===== src/rtl/serial_add_pkg.sv =====
// rtl/serial_add_pkg.sv - shared state encoding and default sizes for the serial adder
package serial_add_pkg;

    localparam int DEF_WIDTH = 16;
    localparam int DEF_SLICE = 2;

    typedef enum logic [1:0] {
        IDLE = 2'b00,
        BUSY = 2'b01,
        DONE = 2'b10
    } state_t;

endpackage


===== src/rtl/add_slice.sv =====
// rtl/add_slice.sv - combinational SLICE-bit ripple adder built from full adders
module add_slice
    import serial_add_pkg::*;
#(
    parameter int SLICE = DEF_SLICE
) (
    input  logic [SLICE-1:0] a,
    input  logic [SLICE-1:0] b,
    input  logic             cin,
    output logic [SLICE-1:0] sum,
    output logic             cout
);

    logic [SLICE:0] c;

    assign c[0] = cin;

    for (genvar i = 0; i < SLICE; i++) begin : g_fa
        assign sum[i]   = a[i] ^ b[i] ^ c[i];
        assign c[i + 1] = (a[i] & b[i]) | (c[i] & (a[i] ^ b[i]));
    end

    assign cout = c[SLICE];

endmodule


===== src/rtl/serial_add16.sv =====
// rtl/serial_add16.sv - multi-cycle adder feeding one SLICE-bit chunk per clock, LSB first
module serial_add16
    import serial_add_pkg::*;
#(
    parameter int WIDTH = DEF_WIDTH,
    parameter int SLICE = DEF_SLICE
) (
    input  logic             clk,
    input  logic             rst_n,
    input  logic             in_valid,
    output logic             in_ready,
    input  logic [WIDTH-1:0] in_a,
    input  logic [WIDTH-1:0] in_b,
    input  logic             in_cin,
    output logic             out_valid,
    input  logic             out_ready,
    output logic [WIDTH-1:0] out_sum,
    output logic             out_cout,
    output logic             busy
);

    localparam int NSLICE = WIDTH / SLICE;
    localparam int CNT_W  = (NSLICE > 1) ? $clog2(NSLICE) : 1;

    if (SLICE < 1 || WIDTH < SLICE || (WIDTH % SLICE) != 0) begin : g_bad_params
        $fatal(1, "serial_add16: WIDTH must be a non-zero multiple of SLICE");
    end

    state_t             state;
    state_t             state_next;
    logic [WIDTH-1:0]   a_sh;
    logic [WIDTH-1:0]   b_sh;
    logic [WIDTH-1:0]   sum_sh;
    logic [WIDTH-1:0]   sum_shifted;
    logic               carry;
    logic [CNT_W-1:0]   cnt;
    logic               last;
    logic [SLICE-1:0]   slice_sum;
    logic               slice_cout;

    add_slice #(.SLICE(SLICE)) u_slice (
        .a    (a_sh[SLICE-1:0]),
        .b    (b_sh[SLICE-1:0]),
        .cin  (carry),
        .sum  (slice_sum),
        .cout (slice_cout)
    );

    // New slice result enters at the top; after NSLICE steps the LSB chunk has reached bit 0.
    assign sum_shifted = (WIDTH'(slice_sum) << (WIDTH - SLICE)) | (sum_sh >> SLICE);
    assign last        = (cnt == CNT_W'(NSLICE - 1));

    assign in_ready  = (state == IDLE);
    assign out_valid = (state == DONE);
    assign busy      = (state == BUSY) || (state == DONE);

    always_ff @(posedge clk or negedge rst_n) begin
        if (!rst_n) begin
            state <= IDLE;
        end else begin
            state <= state_next;
        end
    end

    always_comb begin
        state_next = state;
        case (state)
            IDLE:    if (in_valid)  state_next = BUSY;
            BUSY:    if (last)      state_next = DONE;
            DONE:    if (out_ready) state_next = IDLE;
            default: state_next = IDLE;
        endcase
    end

    always_ff @(posedge clk or negedge rst_n) begin
        if (!rst_n) begin
            a_sh     <= '0;
            b_sh     <= '0;
            sum_sh   <= '0;
            carry    <= 1'b0;
            cnt      <= '0;
            out_sum  <= '0;
            out_cout <= 1'b0;
        end else begin
            case (state)
                IDLE: begin
                    if (in_valid) begin
                        a_sh  <= in_a;
                        b_sh  <= in_b;
                        carry <= in_cin;
                        cnt   <= '0;
                    end
                end
                BUSY: begin
                    a_sh   <= a_sh >> SLICE;
                    b_sh   <= b_sh >> SLICE;
                    sum_sh <= sum_shifted;
                    carry  <= slice_cout;
                    if (last) begin
                        out_sum  <= sum_shifted;
                        out_cout <= slice_cout;
                    end else begin
                        cnt <= cnt + CNT_W'(1);
                    end
                end
                default: ;
            endcase
        end
    end

endmodule


===== config.mk =====
export PLATFORM = asap7
export DESIGN_NAME = serial_add16
export DESIGN_NICKNAME = d
export VERILOG_FILES = /design/src/rtl/serial_add_pkg.sv /design/src/rtl/add_slice.sv /design/src/rtl/serial_add16.sv
export SDC_FILE = /design/constraint.sdc
export NUM_CORES = 1
export LEC_CHECK = 0
export ABC_AREA = 1
export BUFFER_PORTS_ARGS = -buffer_cell BUFx2_ASAP7_75t_R
export CORE_UTILIZATION = 50
export CORNER = WC
export DETAILED_ROUTE_END_ITERATION = 8
export PLACE_DENSITY = 0.73
export SLEW_MARGIN = 20
export SYNTH_ARGS = -nofsm -noshare
export SYNTH_HDL_FRONTEND = slang
export SYNTH_SLANG_ARGS = --single-unit

===== constraint.sdc =====
# times in ps, capacitances in fF
create_clock -name clk -period 400 [get_ports clk]
set_input_delay 60 -clock clk [delete_from_list [all_inputs] [get_ports clk]]
set_output_delay 60 -clock clk [all_outputs]
set_load 1 [all_outputs]

==> impl_summary.md, run 1 <==
Yosys
Each instance of the synthesized netlist takes up on average 0.1478 µm². The register bit count reported by yosys is 69. By area the synthesized netlist is led by DFFASRHQNx1 (51%), OAI21x1 (11%), NAND2x1 (8.8%). The share of the yosys chip area belonging to registers is 51.43%. In this run, distinct cell masters in the synthesized netlist total 21. Summed over its instances, the top area cell type makes up around half of the synthesized netlist area. For this run, the number of Yosys warnings is 1. The biggest area contributor in the post-synthesis netlist is DFFASRHQNx1.

After synthesis the cells add up to 50.86 µm². The count of mapped cells out of synthesis is 344.

Critical path
For this run, the slowest stage of the critical path takes 104 ps. In this run the register-to-register setup slack is approximately 24 ps. For the worst setup path, the data required time is around 340 ps. The critical path's slowest cell is DFFASRHQNx1. The kind of end point of the critical path is a primary output.

The most numerous cell type found on the critical path is BUFx3. Traced cell by cell, the critical path runs through BUFx3, NOR2x2, OR2x2, BUFx3. STA puts the critical path data arrival time at 328 ps. The worst register-to-register path begins at state[0]$_DFFE_PN0P_. The critical path is of the flip-flop to primary output type.

The path depth of the worst reg2reg path is 5. The largest fanout on the critical path is 4. In this run the critical register-to-register path is captured at sum_sh[9]$_DFFE_PN0P_.

The worst setup path is launched from a flip-flop.

Final layout
The area added between synthesis and finish is 26.09%. The number of nets in the final layout is 550. The sequential cell area is ~26 µm².

In the final layout, the share of cells above drive strength 1 is 30.04%. Excluding fillers, the count of instances in the completed layout stands at a little under 600. The number of antenna diodes is 0. The total area of multi-input combinational cells is ~20 µm².

Fill cells in the final layout number 537.

Global route
The global-route usage over all layers is 7.465%. The total overflow reported by the global router is 0. The first global-routing pass estimated roughly 1500 µm of wire. The maximum number of pins on one net before global-route repair is 37. The number of global-route vias before repair is 3298.

Routing
The number of nets still failing antenna checks after routing is 0. The pre-antenna-repair detailed-routing pass consisted of 2 iterations. After detailed routing, the average wire length per cell comes to 1.412 µm.

Dividing the detail-routed via count by the number of cells gives 5.637. The final route contains about 3300 vias. The total detailed-routing wirelength is 833 µm.

The first-iteration detailed-routing DRC count is 69. The detailed-routed wire length on M4 is 66 µm. The detailed router used layers up to and including M5. The detailed router put a total of 319 µm of wire on M2. The post-detailed-route DRC marker count is 0. The M3 wire length is 419 µm.

Timing
The final critical path takes up 97.11% of the cycle. The maximum achievable frequency is roughly 2600 MHz. The final-report max-slew violation count was 0.

On the final layout, the worst clock skew is about 8.4 ps. Subtracting the final worst setup slack from the clock period gives roughly 390 ps. Setup repair after global routing could not meet its margin everywhere. The final setup violation count is 0. The worst slew margin relative to its limit is 47.28%. The slew at the pin with the worst max-slew slack is 168.7 ps. The sum of negative setup slack is 0 ps. The final count of hold timing violations is 0.

Clocking
The worst-skew pair later-pin latency is 95 ps. The number of buffers inserted during clock tree synthesis is 9. Clock tree synthesis selected as its root buffer the cell BUFx2. TritonCTS built the clock tree. The clock slew at the register clock pins of the worst setup and hold paths is 52 ps. No sink is reached through more buffers than the 2 on the longest clock path. The clock tree synthesis step divided the H-tree into 3 levels. The clock net in this run drives a total of 69 sinks.

Pwr
In this run the power spent charging and discharging nets is 0.3540 mW. The worst IR drop on VDD is 4981 µV. In this run the power density over the cells is 13210 nW/µm².

The post-layout total power is 0.8470 mW. The cell-internal power is 0.4924 mW. The share of total power dissipated in sequential elements is 36.8%. The switching power as a share of total power is a little over two fifths. The share of power burned in the clock network is 11.8%. In this run the static leakage power is roughly 590 nW. Combinational cells account for 51.3% of the total power.

Outcome
The run finished with clean final reports.

Die
After floorplanning, the core was divided into 37 placement rows. The effective utilization at floorplan is around half. From left edge to right edge, the die measures 12.09 µm.

Pin placement for this block handled 57 I/O pins. The floorplan step defined a core boundary enclosing about 100 µm². The die covers 146.0 µm².

The die is 12.09 µm tall.

Hold path
The type of the worst min-delay path is input port to asynchronous set/reset pin.

Placed design
The number of buffer cells added on primary ports is between 50 and 60. Routability-driven placement finished with a final weighted congestion of roughly 0.52. Once detailed placement completed, the half-perimeter wirelength came to slightly below 600 µm. The total placed cells including tap cells is 536.

Job
Across the run, the number of max-cap violations was 0.
==> power by group through the flow <==
stage	Combinational (mW)	Clock (mW)	Sequential, mW
floorplan	0.373	0	0.313
global placement	0.422	0	0.317
detailed placement	0.428	0	0.318
CTS	0.437	0.102	0.313
global route	0.463	0.107	0.317
finish	0.435	0.100	0.312
==> registers in the layout, summed over array words and instances, names as in the netlist <==
signal	count
out_sum	16
a_sh	16
cnt	3
b_sh	16
sum_sh	14
out_cout	1
state	2
carry	1
==> cells in the mapped netlist <==
cell,count
NOR2x2,2
AO22x1,4
TIEHIx1,1
AO21x1,15
BUFx6f,3
NOR2x1,21
DFFASRHQNx1,69
INVx3,1
BUFx3,5
NAND2x1,51
OAI21x1,48
INVx1,50
INVx2,2
OR3x1,1
AND2x2,26
OR2x2,1
BUFx2,8
AOI21x1,31
AND3x1,1
FAx1,2
BUFx4f,2
==> cells by family after synthesis <==
group                      after synthesis  share of synthesized area (%)
other                                    1                        0.08601
DFF                                     69                          51.43
adders and majority gates                2                         0.8028
AOI/OAI and AO/OA                       98                          21.73
buffers and inverters                   71                          7.999
and+or+nand+nor                        103                          17.95
==> layout by cell type (no fill, tap or decap) <==
cell and n:
FAx1 2, BUFx3 4, OAI21x1 48, BUFx10 2
BUFx8 1, NOR2x1 21, AND3x1 1, TIEHIx1 69
BUFx5 1, AO22x1 4, NAND2x1 51, OR2x2 1
BUFx2 106, AOI21x1 31, BUFx6f 6, INVx3 2
INVx2 3, INVx1 49, AO21x1 15, NOR2x2 2
OR3x1 1, INVx4 1, AND2x2 26, DFFASRHQNx1 69
==> per-layer routing <==
layer  GRT usage [%]  up-vias
M1                 -     1328
M2             16.77     1811
M3             14.68      152
M4             2.243       35
M5             3.158        0
M6                 0        0
M7                 0        -
==> how the worst max path moves through the flow <==
stage                              start                       to  cells after the start
floorplan           state[1]$_DFFE_PN0P_  out_sum[10]$_DFFE_PN0P_                      6
global placement    state[1]$_DFFE_PN0P_    sum_sh[9]$_DFFE_PN0P_                      6
detailed placement  state[1]$_DFFE_PN0P_   sum_sh[12]$_DFFE_PN0P_                      6
CTS                 state[0]$_DFFE_PN0P_                     busy                      5
global route        state[0]$_DFFE_PN0P_                     busy                      5
finish              state[0]$_DFFE_PN0P_                     busy                      4
==> final cells by class <==
type / instances / area share [%]
Clock buffer: 14 / 2.160
Timing Repair Buffer: 106 / 12.89
Clock inverter: 2 / 0.2501
Tie cell: 69 / 4.707
Inverter: 53 / 3.729
Tap cell: 74 / 3.365
Sequential cell: 69 / 40.79
Multi-Input combinational cell: 203 / 32.11
==> what timing repair did <==
| item | 4_1_cts | 5_1_grt |
|---|---|---|
| hold endpoints to repair | 68 | 0 |
| setup buffers | 3 | 0 |
| hold buffers | 35 | 0 |
| resized for setup | 1 | 3 |
| setup endpoints to repair | 2 | 2 |
| pin swaps | 0 | 1 |
==> worst max-delay path, delay by kind of cell (launching register included) <==
kind	cells	cell delay [ps]
and+or+nand+nor	2	64
DFF	1	104
buffers and inverters	2	65
==> per-stage QoR <==
| step | util, % | setup slack (ps) | instance area, µm² | hold slack [ps] |
|---|---|---|---|---|
| 6_report | 63.91 | 11.54 | 64.12 | 4.100 |
| 5_1_grt | 63.91 | -7.961 | 64.12 | 0.4403 |
| 4_1_cts | 63.86 | 1.047 | 64.08 | 2.454 |
| 3_5_place_dp | 59.55 | 37.96 | 59.75 | 82.02 |
| 3_3_place_gp | 59.55 | 50.66 | 59.75 | 82.02 |
| 2_1_floorplan | - | 56.68 | 53.83 | 31.75 |
(Power assumes the default switching activity.)
==> inputs of run 2 (changes only) <==
--- a/config.mk
+++ b/config.mk
@@ -5,7 +5,7 @@
 export SDC_FILE = /design/constraint.sdc
 export NUM_CORES = 1
 export LEC_CHECK = 0
-export ABC_AREA = 1
+export ABC_AREA = 0
 export BUFFER_PORTS_ARGS = -buffer_cell BUFx2_ASAP7_75t_R
 export CORE_UTILIZATION = 50
 export CORNER = WC
==> run 2 against run 1 <==
Combinational power up 16%. Cell count decreased by 5.4%. Core utilization grew 0.68 points. Sequential power grew 8.3%. Highest routed layer unchanged. Maximum frequency fell by 5.4%. Largest cell class unchanged. Critical path depth up 1. Final area down 3.3%. Clock skew is 0.40 ps higher. The run now ends with setup timing unresolved.
==> impl_summary.md, run 2 <==
Final layout
The fraction of the core area covered by cells at the end of the flow was 64.59% (+0.68 points). The filler cell count is 558 (+3.9%). The cell area after layout is 62.04 µm² (-3.3%). Leaving out fill and tap cells, the most frequent cell in the layout is BUFx2. The number of antenna diodes is 0 (unchanged).

From synthesis to final layout, the design area changed by 25.41%. The number of nets in the final layout is 520 (-5.5%). The share of post-route cells with drive strength above 1 came to 35.19% (+5.1 points). The largest registers in the layout are a_sh: 16 flops, b_sh: 16 flops, out_sum: 16 flops.

The library cells used most frequently in the layout, excluding fill and tap cells, are BUFx2 (87), DFFASRHQNx1 (69), TIEHIx1 (69), INVx1 (57), AOI21x1 (44).

Routing
The number of nets still failing antenna checks after routing came to 0 (unchanged). The routed length per placed instance is 1.652 µm (+17%). The first-iteration detailed-routing DRC count was 75 (+8.7%). The count of vias placed by the detailed router is 3511 (+5.6%). The total detailed-routing wirelength is 922 µm (+11%).

The detailed-routed wire length on M4 is 91 µm (+38%). The post-detailed-route DRC marker count came to 0 (unchanged). The detail-routed via count per cell came to 6.292 (+12%). The M3 wire length came to 468 µm (+12%). The routed length on M2 is 331 µm (+3.8%). The number of iterations in the first detailed-routing pass is 2 (unchanged).

Die
The overall die width is 11.95 µm (-1.2%). The area inside the core boundary is 96.05 µm² (-4.3%). The die outline height is 11.95 µm (-1.2%). The area of the die came to 142.7 µm² (-2.3%).

The number of placed I/O pins is 57 (unchanged). The effective utilization at floorplan was 51.50% (+0.82 points). The cell row count came to 36 (-2.7%).

Timing
The post-layout minimum cycle time came to 410.7 ps (+22.27 ps). Setup repair after global routing could not meet its margin everywhere. The worst setup slack after layout is -10.73 ps (-22.27 ps). The worst-case hold slack is 9.756 ps (+5.656 ps).

The slew at the pin with the worst max-slew slack is 175.8 ps (+7.090 ps). The final setup violation count came to 32 (+32). The maximum achievable frequency came to 2435 MHz (-5.4%). The final setup skew is 8.815 ps (+0.3958 ps). The final-report max-slew violation count is 0 (unchanged). The worst slew margin relative to its limit is 45.06% (-2.2 points). The final count of hold timing violations is 0 (unchanged).

The part of the cycle the worst path needs is 102.7% (+5.6 points).

Placed design
The instance area at placement was 58.20 µm² (-2.6%). The number of buffer cells added on primary ports is 56 (unchanged). The last weighted congestion value of the routability-driven placer is 0.5137 (-0.96%). The half-perimeter wire length after detailed placement was 616.2 µm (+4.5%).

Yosys
The area share of the largest cell type after synthesis is 52.87% (+1.4 points). Among all flip-flop cells after synthesis, the most frequent one is DFFASRHQNx1. By area the synthesized netlist is led by DFFASRHQNx1 (53%), AOI21x1 (10%), OA211x2 (6.8%). The count of mapped cells out of synthesis is 332 (-3.5%). The register bit count reported by yosys is 69 (unchanged). Summed over all instances, the cell type with the most area after synthesis is DFFASRHQNx1. The share of synthesized registers carrying an async set or reset is 100.0% (unchanged).

The total number of yosys warnings is 1 (unchanged). The synthesized area is 49.47 µm² (-2.7%). The share of the yosys chip area belonging to registers is 52.87% (+1.4 points). Counting instances in the post-synthesis netlist gives the leading cell types as DFFASRHQNx1 (69), INVx1 (58), AOI21x1 (44).

The number of distinct library cell variants in the gate-level netlist after synthesis is 24 (+14%). The synthesized area divided by synthesized cell count is 0.1490 µm² (+0.79%). DFFASRHQNx1 is the most common cell in the netlist.

Critical path
The path depth of the worst reg2reg path is 5 (unchanged). The reg2reg setup slack came to -11 ps (-35 ps). The worst setup path is of the flip-flop to flip-flop kind. The required time at the endpoint of the critical path was 466 ps (+126 ps). The worst setup path is launched from a flip-flop.

The capturing element of the worst setup path is a_sh[1]$_DFFE_PN0P_. The largest fanout on the critical path was 30 (+26). The worst register-to-register path ends at a_sh[1]$_DFFE_PN0P_. The worst setup path is captured at a flip-flop. The origin of the critical flop-to-flop path is state[0]$_DFFE_PN0P_. The arrival time reported for the critical path endpoint is 477 ps (+148 ps). In this run the worst setup path begins at state[0]$_DFFE_PN0P_.

Hold path
In this run the worst hold path is classified as input port to flip-flop.

Global route
The maximum number of pins on one net before global-route repair was 34 (-8.1%). The first-pass GRT wire length is 1517 µm (+4.5%). The number of global-route vias before repair was 3411 (+3.4%). The total overflow reported by the global router was 0 (unchanged). The global-route usage over all layers came to 8.261% (+0.80 points).

Clocking
The number of H-tree levels came to 3 (unchanged). The clock slew at the register clock pins of the worst setup and hold paths is 56 ps (+4 ps). The sink count of the clock tree is 69 (unchanged).

CTS placed an instance of BUFx2 at the clock tree root. The CTS tree is built. The number of buffers inserted during clock tree synthesis came to 9 (unchanged). The number of buffers between clock root and the deepest sink is 2 (unchanged). The worst-skew pair later-pin latency came to 96 ps (about the same).

Job
The number of maximum-capacitance constraint violations is 0 (unchanged).

Pwr
The static leakage is 545.9 nW (-7.9%). The worst IR drop on VDD is 5622 µV (+13%). The power per unit of standard cell area is 15230 nW/µm² (+15%).

Outcome
The flow ran to the end, but the final reports show violations. The final reports fail on setup timing.
==> run 2: cell count changes after synthesis, sizes merged, moves of 14 or more <==
cell,change
OAI21,-46
NAND2,-31
OA211,+29
OR3,+29
AND2,-23
NOR2,-22
OA21,+18
AND3,+14
==> run 2: final cells by class <==
type	count	area (µm²)	share of cell area (%)
multi-input combinational	176	18.69	30.13
tie	69	3.018	4.865
tap	72	2.100	3.384
timing repair buffer	97	7.873	12.69
clock inverter	4	0.3353	0.5405
sequential	69	26.16	42.16
clock buffer	12	1.239	1.998
inverter	59	2.624	4.230
==> run 2: metal layers <==
| metal | vias up | global-route usage [%] | part of all wire, % |
|---|---|---|---|
| M7 | - | 0 | 0 |
| M6 | 0 | 0 | 0 |
| M5 | 0 | 2.561 | 3.4 |
| M4 | 32 | 3.020 | 9.9 |
| M3 | 191 | 17.04 | 51 |
| M2 | 1964 | 17.98 | 36 |
| M1 | 1324 | - | - |
==> run 2: how the worst min path moves through the flow <==
stage | start | end | slack (ps) | depth (start not counted)
finish | in_a[9] | a_sh[9]$_DFFE_PN0P_ | 10 | 4
global route | in_a[9] | a_sh[9]$_DFFE_PN0P_ | 2 | 4
CTS | rst_n | out_sum[11]$_DFFE_PN0P_ | 1 | 3
detailed placement | out_ready | state[1]$_DFFE_PN0P_ | 80 | 2
global placement | out_ready | state[1]$_DFFE_PN0P_ | 79 | 2
floorplan | rst_n | a_sh[0]$_DFFE_PN0P_ | 32 | 0
==> run 2: timing repair <==
action | 4_1_cts | 5_1_grt
cloned | 1 | 2
pin swaps | 1 | 2
endpoints found under the hold margin | 31 | 4
endpoints found under the setup margin | 3 | 50
hold buffers | 8 | 2
resized for setup | 16 | 5
setup buffers | 9 | 2
==> run 2: where the power goes <==
group / switching, mW / internal (mW)
logic: 0.247 / 0.257
registers: 0.0540 / 0.283
clock network: 0.0586 / 0.0448
total: 0.359 / 0.585
==> run 2: cells by family (layout without fill, tap and decap cells) <==
kind of cell,after synthesis,in the layout,share of synthesized area (%)
AOI/OAI and AO/OA,101,101,23.40
xor gates and xnor gates,1,1,0.3242
adders and majority gates,2,2,0.8252
buffers and inverters,86,172,9.608
DFF,69,69,52.87
other,1,69,0.08842
and+or+nand+nor,72,72,12.88
==> run 2: through the flow <==
stage	cells	total power [mW]	TNS, ps	worst slack, ps
finish	558	0.9447	-219.3	-10.73
global route	558	0.9843	-703.2	-25.82
CTS	552	0.9419	-8.416	-2.069
detailed placement	518	0.8201	0	14.21
global placement	518	0.8118	0	18.25
floorplan	400	0.7482	0	26.93
==> run 2: critical path, cell delays in order, from the launching register on <==
cell	delay, ps
DFFASRHQNx1	125
INVx2	27
BUFx2	39
OA21x2	80
OA211x2	85
AOI21x1	21
